## src/rtl/fetch_stage.sv

```systemverilog
// rtl/fetch_stage.sv - instruction fetch stage: PC register, ROM addressing, IF/ID register
module fetch_stage #(
    parameter int          ADDR_W   = 10,
    parameter logic [31:0] RESET_PC = 32'h0000_0000
) (
    input  logic              clk,
    input  logic              rst,
    input  logic              stall,
    input  logic              redirect,
    input  logic [31:0]       redirect_pc,
    input  logic              halt,
    output logic [ADDR_W-1:0] rom_addr,
    input  logic [31:0]       rom_data,
    output logic [31:0]       pc,
    output logic              id_valid,
    output logic [31:0]       id_instr,
    output logic [31:0]       id_pc,
    output logic [31:0]       id_pc4,
    output logic              halted,
    output logic [31:0]       fetch_count
);

    typedef enum logic {RUN, HALTED} state_t;

    localparam logic [31:0] RESET_PC_ALIGNED = {RESET_PC[31:2], 2'b00};

    state_t      state_q, state_d;
    logic [31:0] pc_q, pc_d;
    logic        id_valid_q, id_valid_d;
    logic [31:0] id_instr_q, id_instr_d;
    logic [31:0] id_pc_q, id_pc_d;
    logic [31:0] id_pc4_q, id_pc4_d;
    logic [31:0] fetch_count_q, fetch_count_d;
    logic [31:0] pc_plus4;

    assign pc_plus4 = pc_q + 32'd4;

    // Next-state: halt beats redirect, redirect beats stall, otherwise advance and load IF/ID.
    always_comb begin
        state_d       = state_q;
        pc_d          = pc_q;
        id_valid_d    = id_valid_q;
        id_instr_d    = id_instr_q;
        id_pc_d       = id_pc_q;
        id_pc4_d      = id_pc4_q;
        fetch_count_d = fetch_count_q;

        if (state_q == HALTED || halt) begin
            // Frozen: PC holds and IF/ID drains to a bubble.
            state_d    = HALTED;
            id_valid_d = 1'b0;
            id_instr_d = 32'h0;
            id_pc_d    = 32'h0;
            id_pc4_d   = 32'h0;
        end else if (redirect) begin
            // The instruction sitting in IF/ID is on the wrong path, even if decode is stalled.
            pc_d       = {redirect_pc[31:2], 2'b00};
            id_valid_d = 1'b0;
            id_instr_d = 32'h0;
            id_pc_d    = 32'h0;
            id_pc4_d   = 32'h0;
        end else if (!stall) begin
            pc_d       = pc_plus4;
            id_valid_d = 1'b1;
            id_instr_d = rom_data;
            id_pc_d    = pc_q;
            id_pc4_d   = pc_plus4;
            if (fetch_count_q != 32'hFFFF_FFFF) begin
                fetch_count_d = fetch_count_q + 32'd1;
            end
        end
    end

    // State registers with synchronous active-high reset.
    always_ff @(posedge clk) begin
        if (rst) begin
            state_q       <= RUN;
            pc_q          <= RESET_PC_ALIGNED;
            id_valid_q    <= 1'b0;
            id_instr_q    <= 32'h0;
            id_pc_q       <= 32'h0;
            id_pc4_q      <= 32'h0;
            fetch_count_q <= 32'h0;
        end else begin
            state_q       <= state_d;
            pc_q          <= pc_d;
            id_valid_q    <= id_valid_d;
            id_instr_q    <= id_instr_d;
            id_pc_q       <= id_pc_d;
            id_pc4_q      <= id_pc4_d;
            fetch_count_q <= fetch_count_d;
        end
    end

    assign rom_addr    = pc_q[ADDR_W+1:2];
    assign pc          = pc_q;
    assign id_valid    = id_valid_q;
    assign id_instr    = id_instr_q;
    assign id_pc       = id_pc_q;
    assign id_pc4      = id_pc4_q;
    assign halted      = (state_q == HALTED);
    assign fetch_count = fetch_count_q;

endmodule

```

## config.mk

```make
export PLATFORM = asap7
export DESIGN_NAME = fetch_stage
export DESIGN_NICKNAME = d
export VERILOG_FILES = /design/src/rtl/fetch_stage.sv
export SDC_FILE = /design/constraint.sdc
export NUM_CORES = 1
export LEC_CHECK = 0
export ABC_AREA = 1
export BUFFER_PORTS_ARGS = -buffer_cell BUFx2_ASAP7_75t_R
export CAP_MARGIN = 10
export CORE_MARGIN = 1
export CORE_UTILIZATION = 55
export CORNER = BC
export CTS_CLUSTER_DIAMETER = 8
export CTS_CLUSTER_SIZE = 40
export DETAILED_ROUTE_END_ITERATION = 10
export PLACE_DENSITY = 0.82
export SLEW_MARGIN = 10
export SYNTH_ARGS = -nofsm -noshare
export SYNTH_HDL_FRONTEND = slang
export SYNTH_SLANG_ARGS = --single-unit
```

## constraint.sdc

```tcl
# times in ps, capacitances in fF
create_clock -name clk -period 500 [get_ports clk]
set_input_delay 50 -clock clk [delete_from_list [all_inputs] [get_ports clk]]
set_output_delay 50 -clock clk [all_outputs]
set_load 2 [all_outputs]
```

Yosys cells after proc, flatten, opt, wreduce, memory -nomap -nowiden
Index checks and enable logic that the tools add are counted.

Register bits after elaboration: 162. Output and inout bits: 172. Logic and storage cells: 20.

$add $sub $neg: 2. Equality and inequality tests: 2. Multiplexer cells: 2. Bitwise gates (word level): 3. Reduce and logical (&&, ||, !) cells: 4.

Operators with widths (number): 2-to-1 mux 32 bit (2); adder 32 x 1 -> 32 bit (second input constant) (1); adder 32 x 3 -> 32 bit (second input constant) (1); inequality test 32 bit (second input constant) (1); AND reduction 4 bit (1); inverter 1 bit (3); OR reduction 3 bit (1); inequality test 2 x 1 -> 1 bit (second input constant) (1); AND reduction 2 bit (1); logical OR 1 bit (1).

Depth between registers and ports, before layout
Gate-level depths: netlist of run 1.

Depth in word-level cells: 3. Gate-level depth with buffers: 10.

Least setup slack after synthesis of run 1
No wires, ideal clock.

Path kind: reg2reg. From: register fetch_count_q[0], in the netlist fetch_count[0]. To: register fetch_count_q[21], in the netlist fetch_count[21]. Setup time: 15.3 ps. Arrival time: 195.9 ps. Required time: 484.7 ps. Setup slack: 288.7 ps. Cell stages (with the launch flop): 11. Path through: DFFHQNx1 > NOR2x2 > NAND2x2 > NOR2x2 > NAND2x1 > INVx1 > NAND2x1 > NOR2x1 > INVx1 > OAI21x1 > NOR2x1.

Word-level cells in the longest chain between the ends: 2. Elaborated cells on any way between the ends: 3.

RTL lines: from (decl) (RTL line 33) `logic [31:0] fetch_count_q, fetch_count_d;`; from (signal assigned) (RTL line 91) `fetch_count_q <= fetch_count_d;`; branches (longest 2 deep; another with adder 32 x 1 -> 32 bit).

Parallel ways; which one is timed is not known. A chain may end at the register's enable or synchronous reset.

Final worst setup path of run 1
From: register fetch_count_q[0], in the netlist fetch_count[0]. To: register fetch_count_q[30], in the netlist fetch_count[30].

Same word-level chain as after synthesis.

==> results.sh, run 1 <==
export IMPL_cp_max_fo=23
export IMPL_cp_num_buf_inv=1
export IMPL_grt_pass1_vias=8773
export IMPL_drc_errors=0
export IMPL_ys_types=24
export IMPL_cts_inserted_buffers=17
export IMPL_worstPathArrival_ps=358
export IMPL_worst_path_largest_cell_delay_ps=65
export IMPL_wl_m2_um=1010
export IMPL_cts_resized=0
export IMPL_maxSlewViolCount=0
export IMPL_clock_skew_ps=5.07
export IMPL_clock_sinks=156
export IMPL_min_path_type="input port to flop"
export IMPL_syn_area_um2=128
export IMPL_final_common_cell="BUFx2"
export IMPL_grt_pass1_wl_um=4290
export IMPL_cp_depth=8
export IMPL_finalSetupViolCount=0
export IMPL_grt_start_max_net_pins=98
export IMPL_cp_slowest_cell="INVx2"
export IMPL_crit_required_ps=547
export IMPL_status="complete, no violations"
export IMPL_placementRows=56
export IMPL_worst_pin_slew_ps=212
export IMPL_drive_gt1_share_pct=35.0
export IMPL_route_m4_wl_um=329
export IMPL_hold_depth=3
export IMPL_endpoint_kind="flop"
export IMPL_die_area_um2=298
export IMPL_die_h_um=17.3
export IMPL_drtAntennaViolNets=0
export IMPL_wire_per_inst_um=1.90
export IMPL_finalCritPeriodShare_pct=62.1
export IMPL_chipWidth_um=17.3
export IMPL_layout_common_cells="233 x BUFx2, 180 x INVx1, 168 x NOR2x1"
export IMPL_m3_length_um=1250
export IMPL_grt_usage_pct=11.0
export IMPL_postRouteWirelength_um=2720
export IMPL_gp_congestion=0.554
export IMPL_syn_area_per_cell_um2=0.115
export IMPL_start_util_pct=55.7
export IMPL_ys_seq_area_share_pct=35.4
export IMPL_dp_slack_ps=181
export IMPL_worstPathCellList="NOR2x2, NAND2x2, NOR2x2, NAND2x2, OAI21x1, INVx2, OAI21x1, AOI21x1"
export IMPL_drt_initial_drc_count=180
export IMPL_startpoint_type="flop"
export IMPL_dr_pass1_iters=4
export IMPL_yosys_warnings=1
export IMPL_cts_tree="done"
export IMPL_clock_latency_ps=63
export IMPL_vias=9331
export IMPL_viasPerCell=6.52
export IMPL_post_dp_hpwl_um=2060
export IMPL_port_buffers=232
export IMPL_fin_ws_ps=189
export IMPL_max_cap_viol_count=0
export IMPL_antenna_diode_count=0
export IMPL_critPathTopFamily="simple AND/OR/NAND/NOR gates"
export IMPL_power_density_nw_per_um2=7280
export IMPL_final_core_util_pct=65.3
export IMPL_syn_to_final_growth_pct=17.2
export IMPL_synthCells=1119
export IMPL_worstSetupPathType="flop to flop"
export IMPL_rsz0062_at_grt="false"
export IMPL_ios=241
export IMPL_vdd_drop_max_mv=2.69
export IMPL_fin_setup_tns_ps=0
export IMPL_core_area_um2=230
export IMPL_cts_buffer_depth=2
export IMPL_whs_ps=2.82
export IMPL_maxSlewHeadroom_pct=33.7
export IMPL_ctsHtreeMaxLevel=4
export IMPL_p_leak_nw=91.0
export IMPL_clk_pin_slew_ps=14
export IMPL_hold_viol=0
export IMPL_min_period_ps=311
export IMPL_cts_root_buf="BUFx4"
export IMPL_grt_ovfl_total=0
export IMPL_worstRegToRegCells=8
export IMPL_ys_ff_latch=156
export IMPL_fmax_mhz=3220
export IMPL_final_nets=1375
-- path summary, 6_finish.rpt --
path                                       from              end  slack (ps)
worst min-delay path            redirect_pc[23]           pc[23]           3
worst max register to register   fetch_count[0]  fetch_count[30]         189
worst min register to register  fetch_count[31]  fetch_count[31]          37
worst max-delay path             fetch_count[0]  fetch_count[30]         189
-- Yosys cell counts --
library cell | n | area (um^2)
NOR2x2 | 5 | 0.729
AO21x1 | 127 | 11.1
AOI21x1 | 58 | 6.77
OA211x2 | 1 | 0.117
AND4x1 | 5 | 0.510
OR2x2 | 8 | 0.700
NOR2x1 | 168 | 14.7
NAND2x2 | 3 | 0.437
OAI21x1 | 31 | 3.62
OA21x2 | 68 | 6.94
INVx1 | 180 | 7.87
NOR3x1 | 7 | 1.12
OR3x1 | 2 | 0.175
AND3x1 | 7 | 0.612
TIELOx1 | 1 | 0.0437
NAND3x1 | 21 | 3.37
BUFx6f | 3 | 0.437
XOR2x2 | 18 | 2.89
INVx2 | 5 | 0.292
DFFHQNx1 | 156 | 45.5
AND2x2 | 82 | 7.17
BUFx2 | 70 | 5.10
NAND2x1 | 90 | 7.87
BUFx3 | 3 | 0.262
-- layer usage --
metal,part of all wire (%),GRT usage (%)
M7,0,0
M6,0,0
M3,46,21.4
M2,37,25.7
M4,12,3.69
M5,4.5,3.25
-- sequential cells by signal, indices dropped and copies added, names as in the netlist --
name and count:
halted 1, id_pc 30, id_valid 1, pc 30
id_pc4 30, fetch_count 32, id_instr 32
-- area by class of cell --
class	instances	area [um^2]
clock buffers	18	3.60
clock inverters	14	3.15
fillers	1248	79.8
inverters	185	8.16
multi-input cells	701	68.8
flip-flops and latches	156	45.5
well taps	112	3.27
tie cells	6	0.262
repair buffers	239	17.6
-- per-stage QoR --
stage	area, um^2	power, mW	cells
6_report	150	1.09	1431
5_1_grt	150	1.12	1431
4_1_cts	150	1.10	1430
3_5_place_dp	144	0.663	1398
3_3_place_gp	144	0.662	1398
2_1_floorplan	129	0.632	1124
-- tightest hold or removal path: stages --
cell and delay (ps):
BUFx2 11, AOI21x1 8, AOI21x1 8
-- repair_timing --
action                                 in CTS  in global routing
hold buffers                                0                  1
setup buffers                               0                  0
endpoints found under the hold margin       0                  1
-- logic make-up (layout without fill, tap and decap cells) --
family | count (synthesis) | count (layout) | synth area share, %
simple gates | 398 | 398 | 29.1
compound gates | 285 | 285 | 22.2
buf+inv | 261 | 456 | 10.9
flops | 156 | 156 | 35.4
xor+xnor | 18 | 18 | 2.25
other cells | 1 | 6 | 0.0341
-- report_power, final --
group / switching, mW / internal [mW] / total [mW] / leakage (nW)
Combinational: 0.0794 / 0.0665 / 0.146 / 60.8
Sequential: 0.0164 / 0.486 / 0.502 / 25.6
Clock: 0.221 / 0.225 / 0.446 / 4.63
(Power assumes the default switching activity.)
==> run 2: changes to the inputs <==
==> constraint.sdc (replaced) <==
# times in ps, capacitances in fF
create_clock -name clk -period 294 [get_ports clk]
set_input_delay 29.4 -clock clk [delete_from_list [all_inputs] [get_ports clk]]
set_output_delay 29.4 -clock clk [all_outputs]
set_load 2 [all_outputs]
==> run 2 against run 1 <==
  * Die area unchanged
  * Design area increased by 4.8%
  * Largest power group unchanged
  * Non-clock buffer count increased by 89
  * Largest cell class unchanged
  * Via count increased by 5.9%
  * Critical path type unchanged
==> results.sh, run 2 (same netlist as run 1, synthesis figures left out) <==
export IMPL_m3_length_um=1380
export IMPL_finalCritPeriodShare_pct=80.9
export IMPL_vias=9878
export IMPL_clk_pin_slew_ps=15
export IMPL_power_density_nw_per_um2=12400
export IMPL_worstRegToRegCells=9
export IMPL_clock_latency_ps=65
export IMPL_hold_path_endpoint="id_instr[3]"
export IMPL_p_leak_nw=96.0
export IMPL_placementRows=56
export IMPL_start_util_pct=55.7
export IMPL_cts_root_buf="BUFx4"
export IMPL_power_share_switching_pct=29.7
export IMPL_final_nets=1464
export IMPL_hold_depth=4
export IMPL_min_period_ps=238
export IMPL_cts_buffer_depth=2
export IMPL_wire_per_inst_um=1.91
export IMPL_r2r_slack_ps=56
export IMPL_layout_common_cells="316 x BUFx2, 180 x INVx1, 168 x NOR2x1"
export IMPL_grt_start_max_net_pins=98
export IMPL_grt_ovfl_total=0
export IMPL_port_buffers=232
export IMPL_finalSetupViolCount=0
export IMPL_vdd_drop_max_mv=5.25
export IMPL_worst_pin_slew_ps=252
export IMPL_ios=241
export IMPL_postRouteWirelength_um=2900
export IMPL_r2r_end="fetch_count[15]"
export IMPL_worstPathArrival_ps=300
export IMPL_fmax_mhz=4210
export IMPL_final_common_cell="BUFx2"
export IMPL_grt_usage_pct=11.7
export IMPL_fillers=1153
export IMPL_die_h_um=17.3
export IMPL_final_seq_area_um2=45.5
export IMPL_worstSetupPathType="flop to flop"
export IMPL_hold_viol=0
export IMPL_power_total_mw=1.96
export IMPL_startpoint_type="flop"
export IMPL_clock_power_share_pct=42.2
export IMPL_status="complete, no violations"
export IMPL_drive_gt1_share_pct=39.1
export IMPL_wl_m2_um=1070
export IMPL_multiInputGateArea_um2=68.8
export IMPL_core_area_um2=230
export IMPL_cts_inserted_buffers=17
export IMPL_route_m4_wl_um=337
export IMPL_p_seq_share_pct=43.7
export IMPL_clock_skew_ps=5.95
export IMPL_hold_start="rom_data[3]"
export IMPL_p_int_mw=1.37
export IMPL_p_comb_share_pct=14.1
export IMPL_endpoint_kind="flop"
export IMPL_worstReg2RegStart="fetch_count[0]"
export IMPL_chipWidth_um=17.3
export IMPL_ctsHtreeMaxLevel=4
export IMPL_p_switching_mw=0.580
export IMPL_rsz0062_at_grt="false"
export IMPL_drtAntennaViolNets=0
export IMPL_antenna_diode_count=0
export IMPL_drt_initial_drc_count=154
export IMPL_syn_to_final_growth_pct=22.8
export IMPL_min_path_type="input port to flop"
export IMPL_maxSlewHeadroom_pct=21.4
export IMPL_cts_resized=0
export IMPL_maxSlewViolCount=0
export IMPL_fin_setup_tns_ps=0
export IMPL_cts_setup_buffers=0
export IMPL_max_cap_viol_count=0
export IMPL_cts_tree="done"
export IMPL_die_area_um2=298
export IMPL_dr_pass1_iters=4
export IMPL_clock_sinks=156
export IMPL_gp_congestion=0.561
export IMPL_post_dp_hpwl_um=2110
export IMPL_drc_errors=0
export IMPL_holdBufCountCts=71
export IMPL_grt_pass1_vias=9350
export IMPL_cp_max_fo=17
export IMPL_crit_required_ps=356
export IMPL_viasPerCell=6.50
export IMPL_grt_pass1_wl_um=4570
==> run 2: routing by layer <==
metal  up-vias  track usage [%]  share of wire, %
M1        3985                -                 -
M2        5128             26.6                37
M3         623             23.5                48
M4         142             3.40                12
M5           0             3.53               4.0
M6           0                0                 0
M7           -                0                 0
==> run 2: cell type report <==
type | instances | share of cell area [%]
Sequential cell | 156 | 28.9
Timing Repair Buffer | 328 | 15.5
Clock inverter | 14 | 2.15
Multi-Input combinational cell | 701 | 43.7
Inverter | 185 | 5.18
Clock buffer | 18 | 2.41
Tap cell | 112 | 2.07
Tie cell | 6 | 0.167
==> run 2: worst max path at each step <==
stage	startpoint	to	slack, ps	depth (start not counted)
3_5_place_dp	fetch_count[0]	fetch_count[16]	58	9
2_1_floorplan	fetch_count[0]	fetch_count[21]	83	10
4_1_cts	fetch_count[0]	fetch_count[15]	59	9
6_report	fetch_count[0]	fetch_count[15]	56	9
3_3_place_gp	fetch_count[0]	fetch_count[16]	59	9
5_1_grt	fetch_count[0]	fetch_count[16]	49	9
==> run 2: through the flow <==
step	worst slack (ps)	cells	utilization (%)	hold WS (ps)	instance area [um^2]
5_1_grt	48.8	1520	68.4	0.0604	158
2_1_floorplan	82.7	1124	-	34.0	129
4_1_cts	58.9	1507	68.0	0.0625	157
3_5_place_dp	57.8	1404	62.7	37.6	144
6_report	56.3	1520	68.4	1.95	158
3_3_place_gp	59.3	1404	62.7	36.1	144
==> run 2: power groups by stage <==
stage                     clock, mW  sequential (mW)  combinational (mW)
after floorplan                   0            0.872               0.202
after global placement            0            0.880               0.247
after detailed placement          0            0.880               0.249
after CTS                     0.831            0.854               0.271
after global routing          0.857            0.855               0.287
final                         0.826            0.854               0.276
==> run 2: worst max-delay path, cell delays in order, from the launching register on <==
cell and delay [ps]:
DFFHQNx1 56, NOR2x2 22, NAND2x2 27, NOR2x2 18, NAND2x2 14, OAI21x1 12
BUFx3 28, NOR2x1 23, NOR2x1 10, AND2x2 18
